`config.mk`:
```
export PLATFORM = asap7
export DESIGN_NAME = hub_align_stage_flat
export DESIGN_NICKNAME = d
export VERILOG_FILES = /design/src/rtl/hub_add_pkg.sv /design/src/rtl/hub_align_stage_if.sv /design/src/rtl/hub_unpack.sv /design/src/rtl/hub_align_stage.sv /design/src/flat_wrapper.sv
export SDC_FILE = /design/constraint.sdc
export NUM_CORES = 1
export LEC_CHECK = 0
export BUFFER_PORTS_ARGS = -buffer_cell BUFx2_ASAP7_75t_R
export CORE_MARGIN = 1
export CORE_UTILIZATION = 50
export CORNER = BC
export DETAILED_ROUTE_END_ITERATION = 12
export HOLD_SLACK_MARGIN = 10.0
export PLACE_DENSITY = 0.74
export SLEW_MARGIN = 15
export SYNTH_ARGS = -nofsm -noshare
export SYNTH_HDL_FRONTEND = slang
export SYNTH_HIERARCHICAL = 1
export SYNTH_MINIMUM_KEEP_SIZE = 0
export SYNTH_SLANG_ARGS = --single-unit
```
`constraint.sdc`:
```
# times in ps, capacitances in fF
create_clock -name clk -period 380 [get_ports clk]
set_input_delay 76 -clock clk [delete_from_list [all_inputs] [get_ports clk]]
set_output_delay 76 -clock clk [all_outputs]
set_load 1 [all_outputs]
```
`src/rtl/hub_add_pkg.sv`:
```
// rtl/hub_add_pkg.sv - shared widths, HUB operand layout and mantissa unpack helper
package hub_add_pkg;

    localparam int M = 23;
    localparam int E = 8;
    localparam int extra_bits_mantissa = 7;
    localparam int W = M + extra_bits_mantissa;

    typedef struct packed {
        logic         sign;
        logic [E-1:0] exp;
        logic [M-1:0] mant;
    } hub_operand_t;

    // {hidden 1, mantissa, ILSB 1, zero padding}; a zero exponent encodes the value zero
    function automatic logic [W-1:0] unpack_mant(input hub_operand_t op);
        logic [W-1:0] ext;
        ext = W'({1'b1, op.mant, 1'b1}) << (extra_bits_mantissa - 2);
        if (op.exp == '0) begin
            ext = '0;
        end
        return ext;
    endfunction

endpackage

```
`src/rtl/hub_align_stage_if.sv`:
```
// rtl/hub_align_stage_if.sv - operand input and aligned output handshake bundle
interface hub_align_stage_if;
    import hub_add_pkg::*;

    logic         in_valid;
    logic         in_ready;
    logic [E+M:0] x_in;
    logic [E+M:0] y_in;
    logic         sub_op;
    logic         out_valid;
    logic         out_ready;
    logic [W-1:0] big_mant;
    logic [W-1:0] small_mant;
    logic [E:0]   shift_amount;
    logic [E-1:0] big_exp;
    logic         result_sign;
    logic         eff_sub;

    modport master (
        output in_valid, x_in, y_in, sub_op, out_ready,
        input  in_ready, out_valid, big_mant, small_mant, shift_amount,
               big_exp, result_sign, eff_sub
    );

    modport slave (
        input  in_valid, x_in, y_in, sub_op, out_ready,
        output in_ready, out_valid, big_mant, small_mant, shift_amount,
               big_exp, result_sign, eff_sub
    );

endinterface

```
`src/rtl/hub_unpack.sv`:
```
// rtl/hub_unpack.sv - combinational operand to extended mantissa and zero flag
module hub_unpack
    import hub_add_pkg::*;
(
    input  hub_operand_t  op,
    output logic [W-1:0]  ext_mant,
    output logic          is_zero
);

    assign ext_mant = unpack_mant(op);
    assign is_zero  = (op.exp == '0);

endmodule

```
`src/rtl/hub_align_stage.sv`:
```
// rtl/hub_align_stage.sv - two-stage exponent compare, swap and shift-amount front end
module hub_align_stage
    import hub_add_pkg::*;
(
    input  logic              clk,
    input  logic              rst_n,
    hub_align_stage_if.slave  bus
);

    hub_operand_t x_op, y_op;
    logic         s1_en, s2_en;
    logic         s1_valid, s2_valid;
    hub_operand_t s1_x, s1_y;
    logic         s1_sub;
    logic [E:0]   s1_diff;
    logic         s1_x_ge;
    logic         x_ge_d;
    logic [E:0]   diff_d;

    assign x_op = bus.x_in;
    assign y_op = bus.y_in;

    // in_ready follows out_ready combinationally so a full pipe still streams at full rate
    assign s2_en        = !s2_valid || bus.out_ready;
    assign s1_en        = !s1_valid || s2_en;
    assign bus.in_ready = s1_en;

    assign x_ge_d = (x_op.exp > y_op.exp) ||
                    ((x_op.exp == y_op.exp) && (x_op.mant >= y_op.mant));
    assign diff_d = {1'b0, x_op.exp} - {1'b0, y_op.exp};

    always_ff @(posedge clk or negedge rst_n) begin
        if (!rst_n) begin
            s1_valid <= 1'b0;
            s1_x     <= '0;
            s1_y     <= '0;
            s1_sub   <= 1'b0;
            s1_diff  <= '0;
            s1_x_ge  <= 1'b0;
        end else if (s1_en) begin
            s1_valid <= bus.in_valid;
            if (bus.in_valid) begin
                s1_x    <= x_op;
                s1_y    <= y_op;
                s1_sub  <= bus.sub_op;
                s1_diff <= diff_d;
                s1_x_ge <= x_ge_d;
            end
        end
    end

    logic [W-1:0] x_ext, y_ext;
    logic         x_zero, y_zero;
    logic [E:0]   abs_diff;
    logic [W-1:0] big_mant_d, small_mant_d;
    logic [E:0]   shift_d;
    logic [E-1:0] big_exp_d;
    logic         result_sign_d, eff_sub_d;

    hub_unpack u_unpack_x (.op(s1_x), .ext_mant(x_ext), .is_zero(x_zero));
    hub_unpack u_unpack_y (.op(s1_y), .ext_mant(y_ext), .is_zero(y_zero));

    always_comb begin
        abs_diff      = s1_diff[E] ? (~s1_diff + (E+1)'(1)) : s1_diff;
        shift_d       = (abs_diff > (E+1)'(W)) ? (E+1)'(W) : abs_diff;
        eff_sub_d     = s1_x.sign ^ s1_y.sign ^ s1_sub;
        big_mant_d    = x_zero ? '0 : x_ext;
        small_mant_d  = y_zero ? '0 : y_ext;
        big_exp_d     = s1_x.exp;
        result_sign_d = s1_x.sign;
        // equal magnitudes keep X as big so big - small never goes negative
        if (!s1_x_ge) begin
            big_mant_d    = y_zero ? '0 : y_ext;
            small_mant_d  = x_zero ? '0 : x_ext;
            big_exp_d     = s1_y.exp;
            result_sign_d = s1_y.sign ^ s1_sub;
        end
    end

    logic [W-1:0] big_mant_q, small_mant_q;
    logic [E:0]   shift_q;
    logic [E-1:0] big_exp_q;
    logic         result_sign_q, eff_sub_q;

    always_ff @(posedge clk or negedge rst_n) begin
        if (!rst_n) begin
            s2_valid      <= 1'b0;
            big_mant_q    <= '0;
            small_mant_q  <= '0;
            shift_q       <= '0;
            big_exp_q     <= '0;
            result_sign_q <= 1'b0;
            eff_sub_q     <= 1'b0;
        end else if (s2_en) begin
            s2_valid <= s1_valid;
            if (s1_valid) begin
                big_mant_q    <= big_mant_d;
                small_mant_q  <= small_mant_d;
                shift_q       <= shift_d;
                big_exp_q     <= big_exp_d;
                result_sign_q <= result_sign_d;
                eff_sub_q     <= eff_sub_d;
            end
        end
    end

    assign bus.out_valid    = s2_valid;
    assign bus.big_mant     = big_mant_q;
    assign bus.small_mant   = small_mant_q;
    assign bus.shift_amount = shift_q;
    assign bus.big_exp      = big_exp_q;
    assign bus.result_sign  = result_sign_q;
    assign bus.eff_sub      = eff_sub_q;

endmodule

```
`src/flat_wrapper.sv`:
```
// flat-port wrapper written by rule: the top's interface ports become plain ports
module hub_align_stage_flat import hub_add_pkg::*;
  (clk, rst_n, bus_in_valid, bus_x_in, bus_y_in, bus_sub_op, bus_out_ready, bus_in_ready, bus_out_valid, bus_big_mant, bus_small_mant, bus_shift_amount, bus_big_exp, bus_result_sign, bus_eff_sub);
  hub_align_stage_if bus_i ();
  input  logic clk;
  input  logic rst_n;
  input wire logic [$bits(bus_i.in_valid)-1:0] bus_in_valid;
  input wire logic [$bits(bus_i.x_in)-1:0] bus_x_in;
  input wire logic [$bits(bus_i.y_in)-1:0] bus_y_in;
  input wire logic [$bits(bus_i.sub_op)-1:0] bus_sub_op;
  input wire logic [$bits(bus_i.out_ready)-1:0] bus_out_ready;
  output wire logic [$bits(bus_i.in_ready)-1:0] bus_in_ready;
  output wire logic [$bits(bus_i.out_valid)-1:0] bus_out_valid;
  output wire logic [$bits(bus_i.big_mant)-1:0] bus_big_mant;
  output wire logic [$bits(bus_i.small_mant)-1:0] bus_small_mant;
  output wire logic [$bits(bus_i.shift_amount)-1:0] bus_shift_amount;
  output wire logic [$bits(bus_i.big_exp)-1:0] bus_big_exp;
  output wire logic [$bits(bus_i.result_sign)-1:0] bus_result_sign;
  output wire logic [$bits(bus_i.eff_sub)-1:0] bus_eff_sub;
  assign bus_i.in_valid = bus_in_valid;
  assign bus_i.x_in = bus_x_in;
  assign bus_i.y_in = bus_y_in;
  assign bus_i.sub_op = bus_sub_op;
  assign bus_i.out_ready = bus_out_ready;
  assign bus_in_ready = bus_i.in_ready;
  assign bus_out_valid = bus_i.out_valid;
  assign bus_big_mant = bus_i.big_mant;
  assign bus_small_mant = bus_i.small_mant;
  assign bus_shift_amount = bus_i.shift_amount;
  assign bus_big_exp = bus_i.big_exp;
  assign bus_result_sign = bus_i.result_sign;
  assign bus_eff_sub = bus_i.eff_sub;
  hub_align_stage u_core (.clk(clk), .rst_n(rst_n), .bus(bus_i));
endmodule
```
`asap7_excerpts/config.mk`:
```
# Some lines of asap7/config.mk
# A value set with ?= is a default, which the design's own settings replace.
export DONT_USE_CELLS          = *x1p*_ASAP7* *xp*_ASAP7*
export DONT_USE_CELLS          += SDF* ICG*
export IO_PLACER_H             ?= M4
export IO_PLACER_V             ?= M5
export PLACE_DENSITY ?= 0.60
export MIN_ROUTING_LAYER       ?= M2
export MIN_CLK_ROUTING_LAYER   ?= M4
export MAX_ROUTING_LAYER       ?= M7
```
`asap7_excerpts/tech.lef`:
```
# Some lines of asap7/lef/asap7_tech_1x_201209.lef
LAYER M1
  TYPE ROUTING ;
  DIRECTION VERTICAL ;
  PITCH 0.036 ;
  WIDTH 0.018 ;
END M1
LAYER M2
  TYPE ROUTING ;
  DIRECTION HORIZONTAL ;
  WIDTH 0.018 ;
  PITCH 0.045 0.036 ;
END M2
LAYER M3
  TYPE ROUTING ;
  DIRECTION VERTICAL ;
  PITCH 0.036 ;
  WIDTH 0.018 ;
END M3
LAYER M4
  TYPE ROUTING ;
  DIRECTION HORIZONTAL ;
  PITCH 0.048 ;
  WIDTH 0.024 ;
END M4
LAYER M5
  TYPE ROUTING ;
  DIRECTION VERTICAL ;
  PITCH 0.048 ;
  WIDTH 0.024 ;
END M5
LAYER M6
  TYPE ROUTING ;
  DIRECTION HORIZONTAL ;
  PITCH 0.064 ;
  WIDTH 0.032 ;
END M6
LAYER M7
  TYPE ROUTING ;
  DIRECTION VERTICAL ;
  PITCH 0.064 ;
  WIDTH 0.032 ;
  TYPE ROUTING ;
  DIRECTION VERTICAL ;
END M7
# Some lines of asap7/lef/asap7sc7p5t_28_R_1x_220121a.lef
SITE asap7sc7p5t
  CLASS CORE ;
  SIZE 0.054 BY 0.270 ;
END asap7sc7p5t
```
`asap7_excerpts/setRC.tcl`:
```
# Some lines of asap7/setRC.tcl
# kohm/um and fF/um, for estimates until the routed wires are extracted.
set_layer_rc -layer M2 -resistance 4.62311E-02 -capacitance 1.84542E-01
set_layer_rc -layer M3 -resistance 3.63251E-02 -capacitance 1.53955E-01
set_layer_rc -layer M4 -resistance 2.03083E-02 -capacitance 1.89434E-01
set_layer_rc -layer M5 -resistance 1.93005E-02 -capacitance 1.71593E-01
set_layer_rc -layer M6 -resistance 1.18619E-02 -capacitance 1.76146E-01
set_layer_rc -layer M7 -resistance 1.25311E-02 -capacitance 1.47030E-01
set_wire_rc -signal -resistance 3.23151E-02 -capacitance 1.73323E-01
set_wire_rc -clock -resistance 5.13971E-02 -capacitance 1.44549E-01
```
`asap7_excerpts/cells.lib`:
```
/* Parts of the Liberty data used for synthesis and timing (excerpt, values as in the source).
   Cells: for some kinds of gate, the type with the most instances after synthesis (run 1). Some
   cells of the worst setup path after layout (run 1) are included. Some of that path's arcs have
   their delay table, with only the index points near the path's slews and loads. Units and nominal
   conditions, the same in each file, are given once. Everything else is left out. */
/* asap7/lib/NLDM/asap7sc7p5t_AO_RVT_FF_nldm_211120.lib.gz */
library (asap7sc7p5t_AO_RVT_FF_nldm_211120) {
  delay_model : table_lookup;
  capacitive_load_unit (1,ff);
  leakage_power_unit : "1pW";
  time_unit : "1ps";
  voltage_unit : "1V";
  nom_temperature : 0;
  nom_voltage : 0.77;
  operating_conditions (PVT_0P77V_0C) {
    process : 1;
    temperature : 0;
    voltage : 0.77;
  }
  cell (AO21x1_ASAP7_75t_R) {
    area : 0.08748;
    leakage_power () {
      value : 82.0151;
    }
    pin (Y) {
      direction : output;
      function : "(A1 * A2) + (B)";
    }
    pin (A1) {
      direction : input;
      capacitance : 0.620008;
      rise_capacitance : 0.620008;
      fall_capacitance : 0.611597;
    }
    pin (A2) {
      direction : input;
      capacitance : 0.634173;
      rise_capacitance : 0.634173;
      fall_capacitance : 0.634001;
    }
    pin (B) {
      direction : input;
      capacitance : 0.634463;
      rise_capacitance : 0.626818;
      fall_capacitance : 0.634463;
    }
  }
}
/* asap7/lib/NLDM/asap7sc7p5t_INVBUF_RVT_FF_nldm_220122.lib.gz */
library (asap7sc7p5t_INVBUF_RVT_FF_nldm_211120) {
  lu_table_template (delay_template_7x7_x1) {
    variable_1 : input_net_transition;
    variable_2 : total_output_net_capacitance;
  }
  cell (BUFx2_ASAP7_75t_R) {
    area : 0.0729;
    leakage_power () {
      value : 86.9786;
    }
    pin (Y) {
      direction : output;
      function : "A";
      timing () {
        related_pin : "A";
        timing_sense : positive_unate;
        timing_type : combinational;
        cell_fall (delay_template_7x7_x1) {
          index_1 ("20, 40");
          index_2 ("1.44, 2.88");
          values ( \
            "18.1586, 20.3794", \
            "22.9131, 25.2633" \
          );
        }
      }
    }
    pin (A) {
      direction : input;
      capacitance : 0.577042;
      rise_capacitance : 0.577042;
      fall_capacitance : 0.576706;
    }
  }
  cell (BUFx3_ASAP7_75t_R) {
    area : 0.08748;
    pin (Y) {
      direction : output;
      function : "A";
      timing () {
        related_pin : "A";
        timing_sense : positive_unate;
        timing_type : combinational;
        cell_fall (delay_template_7x7_x1) {
          index_1 ("20, 40, 80");
          index_2 ("11.52, 23.04, 46.08");
          values ( \
            "26.0084, 35.091, 52.977", \
            "30.9357, 40.0614, 57.9568", \
            "37.8172, 47.0131, 64.9496" \
          );
        }
      }
    }
    pin (A) {
      direction : input;
      capacitance : 0.693513;
      rise_capacitance : 0.693366;
      fall_capacitance : 0.693513;
    }
  }
  cell (INVx1_ASAP7_75t_R) {
    area : 0.04374;
    leakage_power () {
      value : 32.6162;
    }
    pin (Y) {
      direction : output;
      function : "!A";
    }
    pin (A) {
      direction : input;
      capacitance : 0.683716;
      rise_capacitance : 0.683678;
      fall_capacitance : 0.683716;
    }
  }
}
/* asap7/lib/NLDM/asap7sc7p5t_OA_RVT_FF_nldm_211120.lib.gz */
library (asap7sc7p5t_OA_RVT_FF_nldm_211120) {
  cell (OA211x2_ASAP7_75t_R) {
    area : 0.11664;
    leakage_power () {
      value : 109.87;
    }
    pin (Y) {
      direction : output;
      function : "(A1 * B * C) + (A2 * B * C)";
    }
    pin (A1) {
      direction : input;
      capacitance : 0.541166;
      rise_capacitance : 0.536639;
      fall_capacitance : 0.541166;
    }
    pin (A2) {
      direction : input;
      capacitance : 0.570419;
      rise_capacitance : 0.570067;
      fall_capacitance : 0.570419;
    }
    pin (B) {
      direction : input;
      capacitance : 0.437017;
      rise_capacitance : 0.437017;
      fall_capacitance : 0.430291;
    }
    pin (C) {
      direction : input;
      capacitance : 0.447261;
      rise_capacitance : 0.447261;
      fall_capacitance : 0.439142;
    }
  }
}
/* asap7/lib/NLDM/asap7sc7p5t_SIMPLE_RVT_FF_nldm_211120.lib.gz */
library (asap7sc7p5t_SIMPLE_RVT_FF_nldm_250407) {
  lu_table_template (delay_template_7x7) {
    variable_1 : input_net_transition;
    variable_2 : total_output_net_capacitance;
  }
  cell (OR3x2_ASAP7_75t_R) {
    area : 0.10206;
    pin (Y) {
      direction : output;
      function : "(A) + (B) + (C)";
      timing () {
        related_pin : "B";
        timing_sense : positive_unate;
        timing_type : combinational;
        cell_fall (delay_template_7x7) {
          index_1 ("20, 40, 80");
          index_2 ("11.52, 23.04");
          values ( \
            "42.7785, 56.9524", \
            "47.0778, 61.2802", \
            "53.9963, 68.4202" \
          );
        }
      }
    }
    pin (A) {
      direction : input;
      capacitance : 0.654571;
      rise_capacitance : 0.654571;
      fall_capacitance : 0.653536;
    }
    pin (B) {
      direction : input;
      capacitance : 0.613134;
      rise_capacitance : 0.601292;
      fall_capacitance : 0.613134;
    }
    pin (C) {
      direction : input;
      capacitance : 0.643408;
      rise_capacitance : 0.630368;
      fall_capacitance : 0.643408;
    }
  }
}
/* asap7/lib/NLDM/asap7sc7p5t_SEQ_RVT_FF_nldm_220123.lib */
library (asap7sc7p5t_SEQ_RVT_FF_nldm_220123) {
  lu_table_template (delay_template_7x7) {
    variable_1 : input_net_transition;
    variable_2 : total_output_net_capacitance;
  }
  cell (DFFASRHQNx1_ASAP7_75t_R) {
    area : 0.37908;
    leakage_power () {
      value : 190.671;
    }
    pin (QN) {
      direction : output;
      function : "IQN";
      timing () {
        related_pin : "CLK";
        timing_sense : non_unate;
        timing_type : rising_edge;
        cell_fall (delay_template_7x7) {
          index_1 ("10, 20, 40");
          index_2 ("1.44, 2.88, 5.76");
          values ( \
            "41.9779, 48.2945, 57.9249", \
            "44.7739, 51.0991, 60.73", \
            "48.9207, 55.2367, 64.8754" \
          );
        }
      }
    }
    pin (CLK) {
      direction : input;
      capacitance : 0.503152;
      rise_capacitance : 0.503152;
      fall_capacitance : 0.502958;
    }
    pin (D) {
      direction : input;
      capacitance : 0.623429;
      rise_capacitance : 0.623429;
      fall_capacitance : 0.620511;
    }
    pin (RESETN) {
      direction : input;
      capacitance : 0.802909;
      rise_capacitance : 0.802909;
      fall_capacitance : 0.800303;
    }
    pin (SETN) {
      direction : input;
      capacitance : 1.16446;
      rise_capacitance : 1.16211;
      fall_capacitance : 1.16446;
    }
    ff (IQN,IQNN) {
      clear : "!SETN";
      clocked_on : "CLK";
      next_state : "!D";
      preset : "!RESETN";
    }
  }
}
```
# Word-level counts from Yosys, hierarchy flattened
# Cells that the tools add are included.
[word_totals]
register_bits = 156
word_cells = 45
in_bits = 69
out_inout_bits = 81
[classes]
addsub = 2
bitwise_logic = 4
n_mux = 8
n_lt_le_gt_ge = 3
reduce_logical = 10
eq_ne = 1
[op_table]
columns = ["op", "count"]
rows = [
  ["30-bit two-way mux", 4],
  ["23-bit greater-or-equal comparator", 1],
  ["9-bit two-way mux", 2],
  ["8-bit logical NOT", 2],
  ["9-bit by 1-bit adder with 9-bit output (second input constant)", 1],
  ["9-bit by 5-bit greater-than comparator with 1-bit output (second input constant)", 1],
  ["9-bit inverter", 1],
  ["8-bit by 8-bit subtractor with 9-bit output", 1],
  ["8-bit == test", 1],
  ["8-bit greater-than comparator", 1],
  ["8-bit two-way mux", 1],
  ["2-bit AND reduction", 2],
  ["1-bit logical OR", 3],
  ["1-bit XOR", 3],
  ["1-bit logical NOT", 2],
  ["1-bit logical AND", 1],
  ["1-bit two-way mux", 1],
]

# Longest topological paths before layout
# Gate-level depths: netlist (run 1).
[depth]
ltp_word = 5
ltp_mapped = 10
ltp_nobuf = 10

# Hierarchy
# Netlist (run 1), hierarchy kept.
[by_module_without_submodules]
columns = ["module", "n_inst", "cells_each", "area_per_inst_um2"]
rows = [
  ["hub_align_stage", 1, 951, 126.379],
  ["hub_unpack", 2, 38, 3.791],
]

# Least setup slack after synthesis (run 1)
# No wires, ideal clock.
[synth_timing]
kind = "in2reg"
start = "input bus_y_in[25]"
end = "register u_core.s1_x_ge"
setup_time_ps = 14.9
path_stages = 10
required_time_ps = 365.1
setup_slack_ps = 80.5
n_path_buf = 1
arrival_time_ps = 284.6
path_cell_list = "BUFx6f AO221x2 AO222x2 OA211x2 MAJx2 MAJx2 FAx1 OR2x2 OA211x2 AO221x2"
[synth_between]
elab_chain_cells = 3
elab_cells_between_ends = 4
classes_between = "order compare: 1; eq/ne: 1; reduce/logical: 2"
[synth_lines]
columns = ["element", "line_no", "text"]
rows = [
  ["start, declared", "flat_wrapper.sv:9", "input wire logic [$bits(bus_i.y_in)-1:0] bus_y_in;"],
  ["branches (longest 2 deep; another with 8-bit greater-than comparator)", "--", ""],
  ["1-bit logical OR (*)", "hub_align_stage.sv:28", "assign x_ge_d = (x_op.exp > y_op.exp) ||"],
  ["end signal, assigned", "hub_align_stage.sv:47", "s1_x_ge <= x_ge_d;"],
  ["end, declared", "hub_align_stage.sv:16", "logic s1_x_ge;"],
]
# Mark *: on every way between the ends.
# A chain may end at the register's enable or synchronous reset.

# Worst setup path in the final report (run 1)
[layout_timing]
start = "register u_core.s1_valid"
end = "output bus_in_ready"
[layout_between]
elab_chain_cells = 2
[layout_lines]
columns = ["element", "line_no", "text"]
rows = [
  ["start, declared", "hub_align_stage.sv:12", "logic s1_valid, s2_valid;"],
  ["start signal, assigned", "hub_align_stage.sv:41", "s1_valid <= bus.in_valid;"],
  ["1-bit logical NOT", "hub_align_stage.sv:25", "assign s1_en = !s1_valid || s2_en;"],
  ["1-bit logical OR", "hub_align_stage.sv:25", ""],
  ["end, declared", "flat_wrapper.sv:12", "output wire logic [$bits(bus_i.in_ready)-1:0] bus_in_ready;"],
]
# Every way passes these cells.

# Cells and area after synthesis (run 1), for the excerpt's cell types
[synth_cell_usage]
columns = ["cell_type", "count", "total_area_um2"]
rows = [
  ["INVx1", 212, 9.273],
  ["DFFASRHQNx1", 152, 57.620],
  ["AO21x1", 83, 7.261],
  ["BUFx2", 76, 5.540],
  ["OA211x2", 74, 8.631],
  ["other types (30)", 430, 45.635],
  ["total", 1027, 133.961],
]

# Worst setup path after layout (run 1), arc by arc
# With extracted wires. A load is pins plus wire; the timer also models wire resistance, so a delay can differ from the table's value at that load.
[layout_launch]
kind = "reg2out"
launch_clock_arrival_ps = 63.2
[layout_arcs]
columns = ["cell_type", "arc", "edges", "wire_delay_in_ps", "in_slew_ps", "output_load_fF", "arc_delay_ps"]
rows = [
  ["DFFASRHQNx1", "CLK->QN", "rise->fall", 0.0, 13.6, 4.10, 53.1],
  ["OR3x2", "B->Y", "fall->fall", 0.4, 34.3, 18.85, 50.5],
  ["BUFx3", "A->Y", "fall->fall", 5.2, 61.9, 16.28, 36.1],
  ["BUFx2", "A->Y", "fall->fall", 5.3, 37.6, 1.20, 21.9],
]
[layout_capture]
arrival_time_ps = 235.9
required_time_ps = 304.0
setup_slack_ps = 68.1

==> flow_summary.yaml, run 1 <==
outcome:
  status: "finished, final reports clean"
timing:
  rsz0062_at_grt: "no"
  tns_ps: 0
  tightest_slew_ps: 204.5
  whs_ps: 20.56
  fin_skew_ps: 5.436
  fin_crit_ps: 311.9
  maxSlewViolCount: 0
  hold_viol: 0
  period_share_pct: 82.07
  fmax_mhz: 3207
  timing.slew.headroom_pct: 36.11
  setup_viol: 0
drt:
  wl_per_cell_um: 1.962
  dr.pass1.iters: 4
  drt-initial-drc-count: 232
  m4_length_um: 251
  drc: 0
  m2Wirelength_um: 1035
  avgViaCountPerCell: 6.912
  ant_nets: 0
  vias: 9788
  m3_length_um: 1365
  top_layer_used: "M5"
  wirelength_um: 2778
finish:
  regArea_um2: 57.62
  multi_input_area_um2: 60.11
  fillers: 1556
  area_delta_synth_final_pct: 16.55
  final_nets: 1354
  diodes: 0
  final_util_pct: 59.10
  drive_above_1_share_pct: 31.02
clock_tree:
  clock_latency_ps: 63
  post_cts_resize_count: 0
  hold_buffers: 0
  clk_pin_slew_ps: 14
  cts_root_buf: "BUFx4"
  cts_max_level: 4
  clk_path_buf_depth: 2
  cts_sinks: 152
  cts_tree: "done"
  cts_setup_buffers: 0
  cts_buffers: 17
yosys:
  synth_flop_cell: "DFFASRHQNx1"
  synthCells: 1027
  syn_avg_cell_area_um2: 0.1304
  yosysWarnings: 35
  ys_seq_area_share_pct: 43.01
  yosys.area.top_type: "DFFASRHQNx1"
  synth_most_common_cell: "INVx1"
  async_reset_ff_share_pct: 100.0
  yosysTopAreaCellShare_pct: 43.01
  synthDistinctLibCells: 35
  synth_area_um2: 134.0
  ys_seq_elements: 152
  ys_top_cells_by_count: "INVx1 (212), DFFASRHQNx1 (152), AO21x1 (83)"
  synth_area_leaders: "DFFASRHQNx1 (43%), INVx1 (6.9%), OA211x2 (6.4%), AO21x1 (5.4%), AOI21x1 (5.2%)"
global_routing:
  grt_use_total_pct: 9.953
  grt_max_degree: 78
  grt-ovfl-total: 0
  grt_pass1_vias: 8876
  grt_pass1_wl_um: 4391
floorplanning:
  fp.dieW_um: 18.37
  ios: 150
  dieArea_um2: 337.4
  core_area_um2: 264.2
  dieHeight_um: 18.37
  row_count: 60
  start_util_pct: 50.71
pwr:
  power_mw: 2.054
  power_density_nw_per_um2: 13150
  peakVddDrop_v: 0.005083
  p_leak_nw: 77.18
critical_path:
  cpPeakStageDelay_ps: 53
  cp.arrival_ps: 236
  rrSetupSlack_ps: 90
  cp.required_ps: 304
  reg2reg_depth: 8
  endpoint_kind: "output port"
  path_cells: "OR3x2 -> BUFx3 -> BUFx2"
  cp_slowest_cell: "DFFASRHQNx1"
  r2r-start: "u_core/s1_y[30]"
  r2r-end: "u_core/bus.big_mant[14]"
  cp-start-kind: "flop"
  criticalPathCategory: "reg2out"
  path_max_fanout: 21
min_path:
  hold_class: "in2reg"
  holdPathStages: 2
  min-delay-start: "bus_out_ready"
  whs_endpoint: "u_core/bus.out_valid"
placement:
  dp_hpwl_um: 2002
  io_buffers: 145
  gp_congestion: 0.5497
job:
  max-cap-violations: 0
## cell type report
cell class	instances	share of cell area [%]
clock buffer	20	2.605
clock inverter	12	1.345
inverter	213	5.986
multi-input combinational	573	38.50
sequential	152	36.90
tap	120	2.241
tie	166	4.650
timing repair buffer	160	7.769
## sequential cells by signal, indices dropped and copies added, names as in the netlist
name,cells
u_core/s1_x,32
u_core/s1_y,32
u_core/bus.big_mant,30
u_core/bus.small_mant,30
u_core/s1_diff,9
u_core/bus.big_exp,8
u_core/bus.shift_amount,5
u_core/bus.eff_sub,1
u_core/bus.out_valid,1
u_core/bus.result_sign,1
u_core/s1_sub,1
u_core/s1_valid,1
u_core/s1_x_ge,1
## layout by cell type, fill, tap and decap left out, types with 2 or more instances in the layout
cell          synthesis  layout
INVx2                 1       2
XNOR2x2              32      32
OA21x2               60      60
AO221x2               3       3
NAND2x1              53      52
AOI21x1              60      60
BUFx2                76     144
BUFx10                0      16
INVx1               212     211
OR5x1                 2       2
FAx1                  2       2
INVx3                 0       2
MAJx2                 9       9
BUFx12                0       3
BUFx6f                7       4
AO32x1                3       3
AO31x2                3       3
TIEHIx1               1     152
OA211x2              74      74
AND5x1                3       3
AOI22x1               5       5
AO221x1               2       2
AND4x1                6       6
AO22x1                8       8
CKINVDCx5p33          0       2
DFFASRHQNx1         152     152
BUFx3                 0      12
AND3x1               69      69
OR4x2                 4       4
AND2x2                8       8
OR2x2                10      10
AO21x1               83      83
CKINVDCx6p67          0       2
TIELOx1               3      14
NOR2x1                8       8
AO222x2               2       2
OR3x1                61      60
INVx5                 0       6
## report_power, final
| group | internal, mW | switching, mW |
|---|---|---|
| sequential | 0.683 | 0.0835 |
| clock | 0.327 | 0.278 |
| combinational | 0.341 | 0.341 |
## worst max-delay path, delay by kind of cell (launching register included)
| kind | cells | cell delay, ps |
|---|---|---|
| buffers and inverters | 2 | 58 |
| DFF | 1 | 53 |
| and+or+nand+nor | 1 | 50 |
## worst max path at each step
stage	end	start	depth (start not counted)
6_report	bus_in_ready	u_core/s1_valid	3
5_1_grt	bus_in_ready	u_core/bus.out_valid	3
4_1_cts	bus_in_ready	u_core/s1_valid	3
3_5_place_dp	u_core/s1_x_ge	bus_x_in[26]	11
3_3_place_gp	u_core/s1_x_ge	bus_x_in[26]	11
2_1_floorplan	u_core/s1_x_ge	bus_y_in[25]	10
## stage by stage
step | area, µm² | std cells | worst slack [ps]
global placement | 150.0 | 1384 | 60.51
finish | 156.1 | 1416 | 68.13
global route | 156.1 | 1416 | 58.82
CTS | 156.1 | 1416 | 66.60
floorplan | 141.0 | 1189 | 80.49
detailed placement | 150.0 | 1384 | 58.37
## cell families after synthesis
kind of cell / share of synthesized area (%)
compound gates: 24.70
simple gates: 14.98
buf+inv: 12.04
flops: 43.01
xor+xnor: 3.962
fa+ha+maj: 1.186
other cells: 0.1306
## routing by layer
| metal | track usage (%) | up-vias |
|---|---|---|
| M6 | 0 | 0 |
| M3 | 19.78 | 601 |
| M1 | - | 3721 |
| M7 | 0 | - |
| M4 | 2.564 | 120 |
| M5 | 3.642 | 0 |
| M2 | 23.07 | 5346 |
(Power assumes the default switching activity.)
==> inputs of run 2 (changes only) <==
==> constraint.sdc (replaced) <==
# times in ps, capacitances in fF
create_clock -name clk -period 320 [get_ports clk]
set_input_delay 64 -clock clk [delete_from_list [all_inputs] [get_ports clk]]
set_output_delay 64 -clock clk [all_outputs]
set_load 1 [all_outputs]
==> flow_summary.yaml, run 2 (synthesis results as in run 1) <==
finish:
  area_delta_synth_final_pct: 17.26
  multi_input_area_um2: 60.11
  final_cell_mix: "INVx1 (211), DFFASRHQNx1 (152), TIEHIx1 (152)"
  layout_commonest_cell: "INVx1"
  drive_above_1_share_pct: 31.44
  regArea_um2: 57.62
  diodes: 0
  fillers: 1505
  final_nets: 1362
  top_regs: "u_core/s1_x (32), u_core/s1_y (32)"
floorplanning:
  row_count: 60
  start_util_pct: 50.71
  ios: 150
  dieArea_um2: 337.4
  core_area_um2: 264.2
  dieHeight_um: 18.37
  fp.dieW_um: 18.37
outcome:
  status: "finished, final reports clean"
critical_path:
  cp.required_ps: 256
  reg2reg_depth: 8
  r2r-start: "u_core/s1_x[29]"
  cp.arrival_ps: 235
  r2r-end: "u_core/bus.big_mant[29]"
  cp-start-kind: "flop"
  rrSetupSlack_ps: 59
  endpoint_kind: "output port"
  criticalPathCategory: "reg2out"
  path_max_fanout: 55
timing:
  tns_ps: 0
  rsz0062_at_grt: "no"
  whs_ps: 17.96
  maxSlewViolCount: 0
  fin_skew_ps: 4.548
  tightest_slew_ps: 192.2
  setup_viol: 0
  timing.slew.headroom_pct: 39.93
  fmax_mhz: 3349
  fin_crit_ps: 298.6
  worst_slack_ps: 21.41
  period_share_pct: 93.31
  hold_viol: 0
pwr:
  peakVddDrop_v: 0.006948
  power_density_nw_per_um2: 15360
  p_leak_nw: 77.61
drt:
  dr.pass1.iters: 4
  vias: 9882
  wirelength_um: 2807
  avgViaCountPerCell: 6.940
  drt-initial-drc-count: 275
  ant_nets: 0
  drc: 0
  wl_per_cell_um: 1.971
job:
  max-cap-violations: 0
clock_tree:
  cts_buffers: 17
  clock_latency_ps: 63
  clk_path_buf_depth: 2
  cts_tree: "done"
  cts_max_level: 4
  clk_pin_slew_ps: 14
  cts_sinks: 152
  cts_setup_buffers: 0
  cts_root_buf: "BUFx4"
global_routing:
  grt-ovfl-total: 0
  grt_pass1_wl_um: 4452
  grt_max_degree: 70
  grt_use_total_pct: 10.11
  grt_pass1_vias: 8686
placement:
  pre_cts_ws_ps: 9.376
  dp_hpwl_um: 2025
  gp_congestion: 0.5536
  io_buffers: 145
min_path:
  hold_class: "in2async"
[run 2: changes by cell type in the layout (fill, tap and decap cells not counted), sizes merged]
| cell | change |
|---|---|
| BUF | +6 |
| CKINVDC | +2 |
[run 2: final cells by class]
| class | count | share of cell area [%] |
|---|---|---|
| flip-flops and latches | 152 | 36.68 |
| clock buffers | 18 | 2.293 |
| inverters | 213 | 5.950 |
| clock inverters | 14 | 1.745 |
| repair buffers | 168 | 8.214 |
| well taps | 120 | 2.228 |
| tie cells | 166 | 4.622 |
| multi-input cells | 573 | 38.27 |
[run 2: power breakdown]
group	switching, mW	internal [mW]	leakage, nW
clock network	0.335	0.353	4.67
registers	0.0996	0.811	17.9
logic	0.408	0.407	55.0
total	0.843	1.57	77.6
[run 2: worst max path at each step]
stage	from	end	slack (ps)	cells past startpoint
3_5_place_dp	bus_x_in[26]	u_core/s1_x_ge	9	11
6_report	u_core/s1_valid	bus_in_ready	21	3
2_1_floorplan	bus_y_in[25]	u_core/s1_x_ge	32	10
4_1_cts	u_core/s1_valid	bus_in_ready	23	3
3_3_place_gp	bus_x_in[26]	u_core/s1_x_ge	13	11
5_1_grt	u_core/s1_valid	bus_in_ready	13	3
[run 2: repair_timing]
| item | in CTS | in global routing |
|---|---|---|
| resized for setup | 0 | 0 |
| endpoints found under the hold margin | 11 | 1 |
| hold buffers | 2 | 1 |
[run 2: critical path, stage by stage, from the launching register on]
cell	delay, ps
DFFASRHQNx1	54
OR3x2	48
BUFx6f	35
BUFx2	25
[run 2: stage by stage]
step | util, % | instance area [µm²] | power (mW) | std cells
floorplan | - | 141.0 | 1.546 | 1189
global placement | 56.98 | 150.5 | 1.730 | 1389
detailed placement | 56.98 | 150.5 | 1.740 | 1389
CTS | 59.43 | 157.0 | 2.422 | 1423
global route | 59.46 | 157.1 | 2.494 | 1424
finish | 59.46 | 157.1 | 2.413 | 1424
[run 2: layer usage]
metal	up-vias	routed length (µm)	part of all wire, %	track usage, %
M7	-	0	0	0
M4	100	289	10	2.461
M5	0	104	3.7	3.050
M1	3736	-	-	-
M3	690	1404	50	20.09
M6	0	0	0	0
M2	5356	1009	36	24.18
